File: src/rtl/vga_timing_gen.sv
// 640x480@60 raster timing: stage-0 pixel request address, 2-stage sync/DE/RGB output pipeline.
// Optional VGA_TEST_PATTERN_EN replaces rgb_i with eight 80-px colour bars.
`ifndef COLOR_GRAY_DEPTH
`define COLOR_GRAY_DEPTH 4
`endif
`ifndef COLOR_RGB_DEPTH
`define COLOR_RGB_DEPTH 12
`endif
`ifndef H_DISP_LEN
`define H_DISP_LEN 10
`endif
`ifndef V_DISP_LEN
`define V_DISP_LEN 10
`endif

module vga_timing_gen #(
  parameter int H_DISP  = 640,
  parameter int H_FRONT = 16,
  parameter int H_SYNC  = 96,
  parameter int H_BACK  = 48,
  parameter int V_DISP  = 480,
  parameter int V_FRONT = 10,
  parameter int V_SYNC  = 2,
  parameter int V_BACK  = 33
) (
  input  logic                        clk_vga,
  input  logic                        rst,
  input  logic [`COLOR_RGB_DEPTH-1:0] rgb_i,
  output logic [`H_DISP_LEN-1:0]      req_x_addr_o,
  output logic [`V_DISP_LEN-1:0]      req_y_addr_o,
  output logic                        req_en_o,
  output logic                        frame_start_o,
  output logic                        h_sync_o,
  output logic                        v_sync_o,
  output logic                        de_o,
  output logic [`COLOR_RGB_DEPTH-1:0] rgb_o
);

  localparam int H_TOTAL = H_DISP + H_FRONT + H_SYNC + H_BACK;
  localparam int V_TOTAL = V_DISP + V_FRONT + V_SYNC + V_BACK;
  localparam int HW = $clog2(H_TOTAL);
  localparam int VW = $clog2(V_TOTAL);
  localparam int XW = `H_DISP_LEN;
  localparam int YW = `V_DISP_LEN;
  localparam int RW = `COLOR_RGB_DEPTH;

  localparam logic [HW-1:0] H_LAST   = HW'(H_TOTAL - 1);
  localparam logic [HW-1:0] H_DISP_C = HW'(H_DISP);
  localparam logic [HW-1:0] HS_BEG   = HW'(H_DISP + H_FRONT);
  localparam logic [HW-1:0] HS_END   = HW'(H_DISP + H_FRONT + H_SYNC - 1);
  localparam logic [VW-1:0] V_LAST   = VW'(V_TOTAL - 1);
  localparam logic [VW-1:0] V_DISP_C = VW'(V_DISP);
  localparam logic [VW-1:0] VS_BEG   = VW'(V_DISP + V_FRONT);
  localparam logic [VW-1:0] VS_END   = VW'(V_DISP + V_FRONT + V_SYNC - 1);

  logic [HW-1:0] h_cnt;
  logic [VW-1:0] v_cnt;
  logic          hs_raw, vs_raw, de_raw;
  logic          hs1, vs1, de1;
  logic [RW-1:0] pix;

  // Stage 0: free-running raster counters; both wrap together on the last pixel of a frame.
  // NOTE: sequential state uses non-blocking assignments so every register samples pre-edge values.
  always_ff @(posedge clk_vga or posedge rst) begin
    if (rst) begin
      h_cnt <= '0;
      v_cnt <= '0;
    end else if (h_cnt == H_LAST) begin
      h_cnt <= '0;
      v_cnt <= (v_cnt == V_LAST) ? '0 : v_cnt + VW'(1);
    end else begin
      h_cnt <= h_cnt + HW'(1);
    end
  end

  assign de_raw = (h_cnt < H_DISP_C) && (v_cnt < V_DISP_C);
  assign hs_raw = (h_cnt >= HS_BEG) && (h_cnt <= HS_END);
  assign vs_raw = (v_cnt >= VS_BEG) && (v_cnt <= VS_END);

  // All-ones outside the active area keeps every sprite position compare from matching.
  assign req_en_o      = de_raw;
  assign req_x_addr_o  = de_raw ? XW'(h_cnt) : '1;
  assign req_y_addr_o  = de_raw ? YW'(v_cnt) : '1;
  assign frame_start_o = (h_cnt == '0) && (v_cnt == '0);

  // Stage 1: raw flags, aligned with the BRAM read data arriving on rgb_i.
  always_ff @(posedge clk_vga or posedge rst) begin
    if (rst) begin
      hs1 <= 1'b0;
      vs1 <= 1'b0;
      de1 <= 1'b0;
    end else begin
      hs1 <= hs_raw;
      vs1 <= vs_raw;
      de1 <= de_raw;
    end
  end

`ifdef VGA_TEST_PATTERN_EN
  localparam int GW = `COLOR_GRAY_DEPTH;
  logic [XW-1:0] x1;
  logic [2:0]    bar;

  always_ff @(posedge clk_vga or posedge rst) begin
    if (rst) x1 <= '0;
    else     x1 <= req_x_addr_o;
  end

  // Bar index by threshold compare chain; the last satisfied threshold wins.
  // NOTE: bar gets its default before the loop so no path leaves it unassigned (no latch).
  always_comb begin
    bar = 3'd0;
    for (int i = 1; i < 8; i++) begin
      if (x1 >= XW'(80 * i)) bar = 3'(i);
    end
  end

  assign pix = {{GW{bar[2]}}, {GW{bar[1]}}, {GW{bar[0]}}};
`else
  assign pix = rgb_i;
`endif

  // Stage 2: pad registers; syncs are active-low and idle high in reset.
  always_ff @(posedge clk_vga or posedge rst) begin
    if (rst) begin
      h_sync_o <= 1'b1;
      v_sync_o <= 1'b1;
      de_o     <= 1'b0;
      rgb_o    <= '0;
    end else begin
      h_sync_o <= ~hs1;
      v_sync_o <= ~vs1;
      de_o     <= de1;
      rgb_o    <= de1 ? pix : '0;
    end
  end

endmodule

File: config.mk
export PLATFORM = asap7
export DESIGN_NAME = vga_timing_gen
export DESIGN_NICKNAME = d
export VERILOG_FILES = /design/src/rtl/vga_timing_gen.sv
export SDC_FILE = /design/constraint.sdc
export NUM_CORES = 1
export LEC_CHECK = 0
export ABC_AREA = 1
export BUFFER_PORTS_ARGS = -buffer_cell BUFx4_ASAP7_75t_R
export CORE_MARGIN = 1
export CORE_UTILIZATION = 45
export CORNER = BC
export CTS_BUF_LIST = BUFx16f_ASAP7_75t_R
export DETAILED_ROUTE_END_ITERATION = 8
export PLACE_DENSITY = 0.69
export SYNTH_ARGS = -nofsm -noshare
export SYNTH_HDL_FRONTEND = slang
export SYNTH_SLANG_ARGS = --single-unit
File: constraint.sdc
# times in ps, capacitances in fF
create_clock -name clk_vga -period 429 [get_ports clk_vga]
set_input_delay 85.8 -clock clk_vga [delete_from_list [all_inputs] [get_ports clk_vga]]
set_output_delay 85.8 -clock clk_vga [all_outputs]
set_load 2 [all_outputs]
==> results of run 1 <==
[power by group through the flow]
stage	Combinational, mW	Sequential (mW)	Clock (mW)
6_report	0.0186	0.0941	0.161
2_1_floorplan	0.00963	0.0956	0
3_3_place_gp	0.0186	0.0955	0
4_1_cts	0.0187	0.0941	0.164
3_5_place_dp	0.0187	0.0955	0
5_1_grt	0.0197	0.0941	0.167
[kinds of logic (layout without fill, tap and decap cells)]
kind of cell,count (synthesis),count (layout),share of synthesized area (%)
AND/OR/NAND/NOR,94,94,30.34
buffers and inverters,46,94,8.384
flip-flops,38,38,45.76
AO/OA/AOI/OAI,25,25,9.264
XOR/XNOR,12,12,6.114
other,1,38,0.1390
[routing by layer]
metal  wire (um)  up-vias
M7             0        -
M1             -      797
M3           270      115
M6             0        0
M5            22        0
M2           228     1128
M4            44       25
[flip-flops by register name (all words and copies together) (netlist names)]
register	cells
rgb_o	12
h_cnt	10
v_cnt	10
de1	1
de_o	1
h_sync_o	1
hs1	1
v_sync_o	1
vs1	1
[worst paths after layout]
check                      startpoint               to  slack (ps)  cells after the start
max in group asynchronous         rst         v_sync_o         258                      3
hold reg to reg                   vs1         v_sync_o          25                      0
hold / removal                    vs1         v_sync_o          25                      0
setup / recovery             h_cnt[9]  req_y_addr_o[3]         103                      6
setup reg to reg             h_cnt[9]         v_cnt[8]         203                      6
min in group asynchronous         rst              hs1          89                      2
[worst max-delay path: stages, from the launching register on]
cell and delay (ps):
DFFASRHQNx1 54, INVx1 27, NAND2x1 11, OA211x2 29, AND2x2 45, NAND2x1 18
BUFx4 22
[placed cells by master, fill, tap and decap left out, drive strengths merged, types with 3 or more instances in the layout]
cell | Yosys | layout
INV | 36 | 38
NAND3 | 4 | 4
NOR2 | 14 | 14
AOI21 | 3 | 3
NOR3 | 4 | 4
AND4 | 6 | 6
AND3 | 4 | 4
OAI21 | 16 | 16
XOR2 | 12 | 12
TIEHI | 1 | 38
AND2 | 17 | 17
NAND2 | 40 | 40
DFFASRHQN | 38 | 38
BUF | 10 | 56
[area by class of cell]
class	count	area, um^2	area share, %
well taps	60	1.750	4.270
tie cells	38	1.662	4.057
clock buffers	5	1.604	3.915
repair buffers	51	5.190	12.67
flip-flops and latches	38	14.41	35.16
multi-input cells	131	14.39	35.12
inverters	36	1.852	4.520
clock inverters	2	0.1166	0.2847
==> results.py, run 1 <==
metrics = {
    "cells_and_area": {
        "nFillCells": 358,
        "fin_area_um2": 40.97,
        "fin_nets": 315,
        "drive_gt1_share_pct": 34.55,
        "antenna_cells": 0,
        "finalNonFillerCells": 361,
        "area_growth_pct": 30.15,
        "utilization_pct": 60.82,
    },
    "timing": {
        "slew_viol_final": 0,
        "rsz0062_at_grt": "no",
        "fin_worst_skew_ps": 2.096,
        "setup_viol": 0,
        "hold_viol_final": 0,
        "relSlewSlack_pct": 60.15,
        "min_period_over_period_pct": 76.07,
        "fin_ws_ps": 102.6,
        "whs_ps": 24.57,
        "setup-tns-final_ps": 0,
        "timing.fmax_mhz": 3064,
        "worstMarginPinSlew_ps": 127.5,
        "min_period_ps": 326.4,
    },
    "power_and_ir_drop": {
        "p_sw_uw": 63.53,
        "power_density_mw_per_mm2": 6680,
        "power.leakage_nw": 23.35,
        "switching_share_pct": 23.21,
        "finalPower_uw": 273.7,
        "p_int_uw": 210.1,
        "ir_drop_mv": 2.492,
        "pwr-share-comb_pct": 6.8,
        "power_frac_seq_pct": 34.4,
        "pwr-share-clk_pct": 58.8,
    },
    "floorplan": {
        "die_w_um": 10.36,
        "core-area_um2": 67.36,
        "rows": 30,
        "start_util_pct": 46.73,
        "io_pins": 51,
        "die_area_um2": 107.4,
        "chipHeight_um": 10.36,
    },
    "grt": {
        "grt-ovfl-total": 0,
        "track_usage_pct": 6.842,
        "use_m3_pct": 12.85,
        "use_m4_pct": 1.636,
        "first_global_vias": 1910,
        "globalRoutem2Util_pct": 16.25,
        "grt_max_degree": 22,
        "grt_pass1_wl_um": 938,
        "grt_busiest_layer": "M2",
    },
    "detailed_routing": {
        "vias_per_cell": 5.720,
        "vias": 2065,
        "wl_um": 566,
        "dr.pass1.iters": 4,
        "drtAntennaViolNets": 0,
        "drc": 0,
        "first_iter_violations": 46,
        "wl_per_cell_um": 1.568,
    },
    "logic_synthesis": {
        "yosys_register_bits": 38,
        "synth_flop_cell": "DFFASRHQNx1",
        "synth_area_um2": 31.48,
        "yosysMostFrequentCell": "DFFASRHQNx1",
        "synth_top_area_cell": "DFFASRHQNx1",
        "ys_seq_area_share_pct": 45.76,
        "netlist_top_cells_area": "DFFASRHQNx1, NAND2x1, XOR2x2",
        "synthTopCellsByCount": "DFFASRHQNx1, NAND2x1, INVx1, AND2x2, OAI21x1",
        "avgSynthCellArea_um2": 0.1457,
        "yosysTopAreaCellShare_pct": 45.76,
        "yosys_warnings": 1,
        "syn_inst": 216,
        "synth_cell_types": 30,
        "async_flop_share_pct": 100.0,
    },
    "cts": {
        "cts_hold_buf": 0,
        "cts_setup_buffers": 0,
        "ctsLongestPathBuffers": 2,
        "cts_buffers": 5,
        "clock_latency_ps": 32,
        "cts_htree_levels": 2,
        "cts-resized-gates": 0,
        "cts.sinks": 38,
        "root_buffer": "BUFx16f",
        "clk_pin_slew_ps": 9,
        "tritoncts": "built",
    },
    "outcome": {
        "status": "complete, no violations",
    },
    "hold_path": {
        "hold_class": "flip-flop to flip-flop",
    },
    "placed_design": {
        "preCtsSetupSlack_ps": 137.7,
        "place_area_um2": 39.25,
        "hpwl_um": 444,
        "io_buffers": 50,
        "dp.cells": 354,
        "place_congestion": 0.5013,
    },
    "critical_path": {
        "cp.arrival_ps": 241,
        "worstSetupEndpointType": "output pin",
        "crit_type": "flip-flop to output pin",
        "crit_required_ps": 343,
        "crit_fanout": 21,
        "start_kind": "flip-flop",
    },
    "job": {
        "cap_viol_max_count": 0,
    },
}
Power figures use the tool's default switching activity.
==> inputs of run 2 (changes only) <==
PLACE_DENSITY = 0.71   (was 0.69)
clock period = 270 ps   (was 429 ps; I/O delays follow)
==> results.py, run 2 (synthesized netlist as in run 1, its figures left out) <==
metrics = {
    "placed_design": {
        "place_congestion": 0.4957,
        "place_area_um2": 40.21,
        "hpwl_um": 463.6,
        "io_buffers": 50,
    },
    "hold_path": {
        "hold_class": "flip-flop to flip-flop",
        "holdCritStartpoint": "hs1",
        "min_path_cells": 0,
        "hold_end": "h_sync_o",
    },
    "cells_and_area": {
        "reg.largest.list": "rgb_o x12, h_cnt x10, v_cnt x10",
        "antenna_cells": 0,
        "fin_area_um2": 41.99,
        "largest_reg_flops": 12,
        "mostFrequentLayoutCells": "BUFx4, DFFASRHQNx1, TIEHIx1, NAND2x1, INVx1",
        "regMostFlops": "rgb_o",
        "fin_nets": 326,
        "area_growth_pct": 33.40,
        "mostFrequentLayoutCell": "BUFx4",
        "drive_gt1_share_pct": 36.86,
    },
    "power_and_ir_drop": {
        "power.leakage_nw": 25.05,
        "ir_drop_mv": 4.703,
        "power_density_mw_per_mm2": 10420,
    },
    "grt": {
        "first_global_vias": 1971,
        "use_m3_pct": 13.47,
        "grt_pass1_wl_um": 953,
        "grt_max_degree": 22,
        "grt-ovfl-total": 0,
        "use_m4_pct": 2.269,
        "track_usage_pct": 7.023,
        "globalRoutem2Util_pct": 15.94,
        "grt_busiest_layer": "M2",
    },
    "timing": {
        "hold_viol_final": 0,
        "setup-tns-final_ps": 0,
        "whs_ps": 26.06,
        "timing.fmax_mhz": 3814,
        "min_period_over_period_pct": 97.11,
        "relSlewSlack_pct": 78.51,
        "setup_viol": 0,
        "rsz0062_at_grt": "no",
        "worstMarginPinSlew_ps": 68.77,
        "min_period_ps": 262.2,
        "fin_worst_skew_ps": 2.052,
        "slew_viol_final": 0,
    },
    "cts": {
        "clock_latency_ps": 32,
        "tritoncts": "built",
        "cts_hold_buf": 0,
        "cts.sinks": 38,
        "cts_htree_levels": 2,
        "cts-resized-gates": 1,
        "cts_setup_buffers": 0,
        "clk_pin_slew_ps": 8,
        "cts_buffers": 5,
        "ctsLongestPathBuffers": 2,
        "root_buffer": "BUFx16f",
    },
    "critical_path": {
        "crit_fanout": 21,
        "crit_type": "flip-flop to output pin",
        "start_kind": "flip-flop",
        "r2r_cells": 8,
        "crit_chain": "INVx1 > NAND3x1 > AND2x4 > NAND2x1 > BUFx4",
        "timing.rr.start": "h_cnt[0]",
        "cp.arrival_ps": 208,
        "cpPeakStageDelay_ps": 52,
        "r2r_slack_ps": 47,
        "reg2reg_to": "v_cnt[8]",
        "cpMaxStageDelayCell": "DFFASRHQNx1",
        "worstSetupEndpointType": "output pin",
        "crit_required_ps": 216,
    },
    "outcome": {
        "status": "complete, no violations",
    },
    "job": {
        "cap_viol_max_count": 0,
    },
    "floorplan": {
        "core-area_um2": 67.36,
        "io_pins": 51,
        "die_area_um2": 107.4,
        "die_w_um": 10.36,
        "start_util_pct": 46.73,
        "chipHeight_um": 10.36,
        "rows": 30,
    },
    "detailed_routing": {
        "vias": 2075,
        "drtAntennaViolNets": 0,
        "drc": 0,
        "first_iter_violations": 45,
        "wl_per_cell_um": 1.589,
        "vias_per_cell": 5.578,
        "wl_um": 591,
        "dr.pass1.iters": 3,
    },
}
[run 2: layer usage]
| metal | part of all wire, % | vias up | wire length (um) |
|---|---|---|---|
| M7 | 0 | - | 0 |
| M6 | 0 | 0 | 0 |
| M5 | 4.7 | 0 | 28 |
| M4 | 6.1 | 30 | 36 |
| M3 | 49 | 100 | 287 |
| M2 | 40 | 1126 | 238 |
| M1 | - | 819 | - |
[run 2: worst max-delay path by stage]
stage | from | endpoint | slack (ps)
floorplan | h_cnt[9] | req_x_addr_o[0] | 44
global placement | v_cnt[5] | req_y_addr_o[3] | 26
detailed placement | v_cnt[5] | req_x_addr_o[0] | 26
CTS | v_cnt[5] | req_x_addr_o[0] | 10
global route | v_cnt[5] | req_y_addr_o[1] | 3
finish | v_cnt[5] | req_y_addr_o[0] | 8
[run 2: worst max-delay path: cells and delay by family, from the launching register on]
family / cells / cell delay [ps]
and+or+nand+nor: 3 / 73
DFF: 1 / 52
buffers and inverters: 2 / 42
[run 2: power breakdown]
part | switching, mW | total, mW | internal (mW)
logic | 0.0149 | 0.0301 | 0.0152
clock network | 0.0872 | 0.258 | 0.171
registers | 0.000999 | 0.149 | 0.148
total | 0.103 | 0.437 | 0.334
[run 2: cell type report]
class	instances	area (um^2)
tie cells	38	1.662
well taps	60	1.750
clock inverters	2	0.1166
fillers	361	25.37
clock buffers	5	1.604
inverters	36	1.852
flip-flops and latches	38	14.41
multi-input cells	131	14.45
repair buffers	62	6.153
[run 2: stage by stage]
stage | setup WS [ps] | power (mW) | util, % | cells
after detailed placement | 26.02 | 0.1821 | 59.70 | 365
after CTS | 10.24 | 0.4398 | 62.34 | 372
after global routing | 3.455 | 0.4477 | 62.34 | 372
after floorplan | 44.09 | 0.1671 | - | 253
after global placement | 26.39 | 0.1818 | 59.70 | 365
final | 7.795 | 0.4373 | 62.34 | 372
==> inputs of run 3 (changes only) <==
ABC_AREA = default   (was 1)
PLACE_DENSITY = 0.72   (was 0.71)
==> results.py, run 3 <==
metrics = {
    "detailed_routing": {
        "wl_per_cell_um": 1.434,
        "drtAntennaViolNets": 0,
        "vias_per_cell": 5.599,
        "dr.pass1.iters": 3,
        "wl_um": 479,
        "vias": 1870,
        "drc": 0,
        "first_iter_violations": 39,
    },
    "critical_path": {
        "crit_chain": "OR4x1 > AND3x1 > BUFx3 > NAND2x1 > BUFx4",
        "cpPeakStageDelay_ps": 55,
        "worstSetupEndpointType": "output pin",
        "cp_top_family": "simple AND/OR/NAND/NOR gates",
        "cp.arrival_ps": 204,
        "crit_required_ps": 216,
        "crit_fanout": 11,
        "r2r_slack_ps": 46,
        "timing.rr.start": "h_cnt[0]",
        "start_kind": "flip-flop",
        "crit_type": "flip-flop to output pin",
        "crit_buf_inv": 2,
        "cpMaxStageDelayCell": "DFFASRHQNx1",
        "r2r_cells": 4,
        "reg2reg_to": "v_cnt[8]",
    },
    "timing": {
        "slew_viol_final": 0,
        "setup_viol": 0,
        "min_period_ps": 257.6,
        "hold_viol_final": 0,
        "timing.fmax_mhz": 3882,
        "setup-tns-final_ps": 0,
        "worstMarginPinSlew_ps": 106.2,
        "rsz0062_at_grt": "no",
        "whs_ps": 23.36,
        "relSlewSlack_pct": 66.83,
        "fin_ws_ps": 12.38,
        "fin_worst_skew_ps": 2.235,
        "min_period_over_period_pct": 95.42,
    },
    "floorplan": {
        "rows": 28,
        "chipHeight_um": 9.821,
        "core-area_um2": 58.79,
        "io_pins": 51,
        "start_util_pct": 46.82,
        "die_area_um2": 96.45,
        "die_w_um": 9.821,
    },
    "logic_synthesis": {
        "synthTopCellsByCount": "DFFASRHQNx1, INVx1, NAND2x1, AND2x2, BUFx2",
        "ys_seq_area_share_pct": 52.33,
        "yosysMostFrequentCell": "DFFASRHQNx1",
        "avgSynthCellArea_um2": 0.1488,
        "yosys_warnings": 1,
        "synth_area_um2": 27.53,
        "async_flop_share_pct": 100.0,
        "synth_flop_cell": "DFFASRHQNx1",
        "synth_cell_types": 23,
        "yosysTopAreaCellShare_pct": 52.33,
        "yosys_register_bits": 38,
        "syn_inst": 185,
        "netlist_top_cells_area": "DFFASRHQNx1, NAND2x1, AND2x2",
        "synth_top_area_cell": "DFFASRHQNx1",
    },
    "cells_and_area": {
        "reg.largest.list": "rgb_o x12, h_cnt x10, v_cnt x10",
        "seq_area_um2": 14.41,
        "nFillCells": 321,
        "finalNonFillerCells": 334,
        "drive_gt1_share_pct": 36.69,
        "largest_reg_flops": 12,
        "fin_nets": 291,
        "regMostFlops": "rgb_o",
        "multi_input_area_um2": 10.79,
        "area_growth_pct": 36.71,
        "antenna_cells": 0,
        "mostFrequentLayoutCell": "BUFx4",
        "mostFrequentLayoutCells": "BUFx4, DFFASRHQNx1, TIEHIx1, INVx1, NAND2x1",
    },
    "power_and_ir_drop": {
        "ir_drop_mv": 5.039,
        "power.leakage_nw": 21.70,
        "power_density_mw_per_mm2": 11760,
        "finalPower_uw": 442.7,
    },
    "hold_path": {
        "hold_class": "flip-flop to flip-flop",
        "min_path_cells": 0,
        "hold_end": "v_sync_o",
        "holdCritStartpoint": "vs1",
    },
    "placed_design": {
        "preCtsSetupSlack_ps": 47.68,
        "place_congestion": 0.4889,
        "io_buffers": 50,
        "dp.cells": 326,
        "hpwl_um": 378.9,
    },
    "cts": {
        "cts_buffers": 5,
        "ctsLongestPathBuffers": 2,
        "cts.sinks": 38,
        "cts_setup_buffers": 0,
        "root_buffer": "BUFx16f",
        "clock_latency_ps": 32,
        "clk_pin_slew_ps": 9,
        "cts-resized-gates": 0,
        "cts_htree_levels": 2,
        "cts_hold_buf": 0,
        "tritoncts": "built",
    },
    "outcome": {
        "status": "complete, no violations",
    },
    "grt": {
        "grt_pass1_wl_um": 822,
        "grt_max_degree": 17,
        "first_global_vias": 1742,
        "track_usage_pct": 6.622,
        "grt-ovfl-total": 0,
    },
    "job": {
        "cap_viol_max_count": 0,
    },
}
run 3: worst max-delay path by stage:
stage / from / to / slack [ps] / cells after the start
after global placement: h_cnt[7] / frame_start_o / 49 / 5
after detailed placement: h_cnt[1] / frame_start_o / 48 / 5
after floorplan: h_cnt[0] / v_cnt[8] / 60 / 5
after global routing: v_cnt[6] / req_y_addr_o[1] / 8 / 5
final: v_cnt[6] / req_y_addr_o[1] / 12 / 5
after CTS: v_cnt[6] / req_y_addr_o[1] / 13 / 5
run 3: layer usage:
metal  wire, um  global-route usage, %
M6            0                      0
M2          170                  14.46
M4           51                  2.580
M5           21                  2.775
M7            0                      0
M3          235                  12.72
run 3: final cells by class:
class,count,share of cell area [%]
Tap cell,56,4.339
Sequential cell,38,38.28
Timing Repair Buffer,63,16.58
Clock inverter,3,0.5424
Inverter,25,2.906
Multi-Input combinational cell,106,28.67
Tie cell,38,4.417
Clock buffer,5,4.262
run 3: where the power goes:
group	switching (mW)	leakage, nW	internal, mW
Clock	0.0905	1.76	0.173
Sequential	0.000970	4.24	0.148
Combinational	0.0148	15.7	0.0153
Total	0.106	21.7	0.336
run 3: logic make-up (layout without fill, tap and decap cells):
kind of cell / Yosys count / count (layout) / share of synthesized area (%)
AOI/OAI and AO/OA: 9 / 9 / 3.390
xor gates and xnor gates: 11 / 11 / 6.409
buffers and inverters: 40 / 96 / 8.316
DFF: 38 / 38 / 52.33
other: 1 / 38 / 0.1589
and+or+nand+nor: 86 / 86 / 29.40
run 3: stage by stage:
| step | util [%] | instance area, um^2 |
|---|---|---|
| global placement | 60.94 | 35.82 |
| CTS | 64.01 | 37.63 |
| detailed placement | 60.94 | 35.82 |
| global route | 64.01 | 37.63 |
| floorplan | - | 29.15 |
| finish | 64.01 | 37.63 |
run 3: worst reg2reg max path, delay by kind of cell (launching register included):
kind	cells	stage delay [ps]
flops	1	59
xor+xnor	1	25
simple gates	3	126
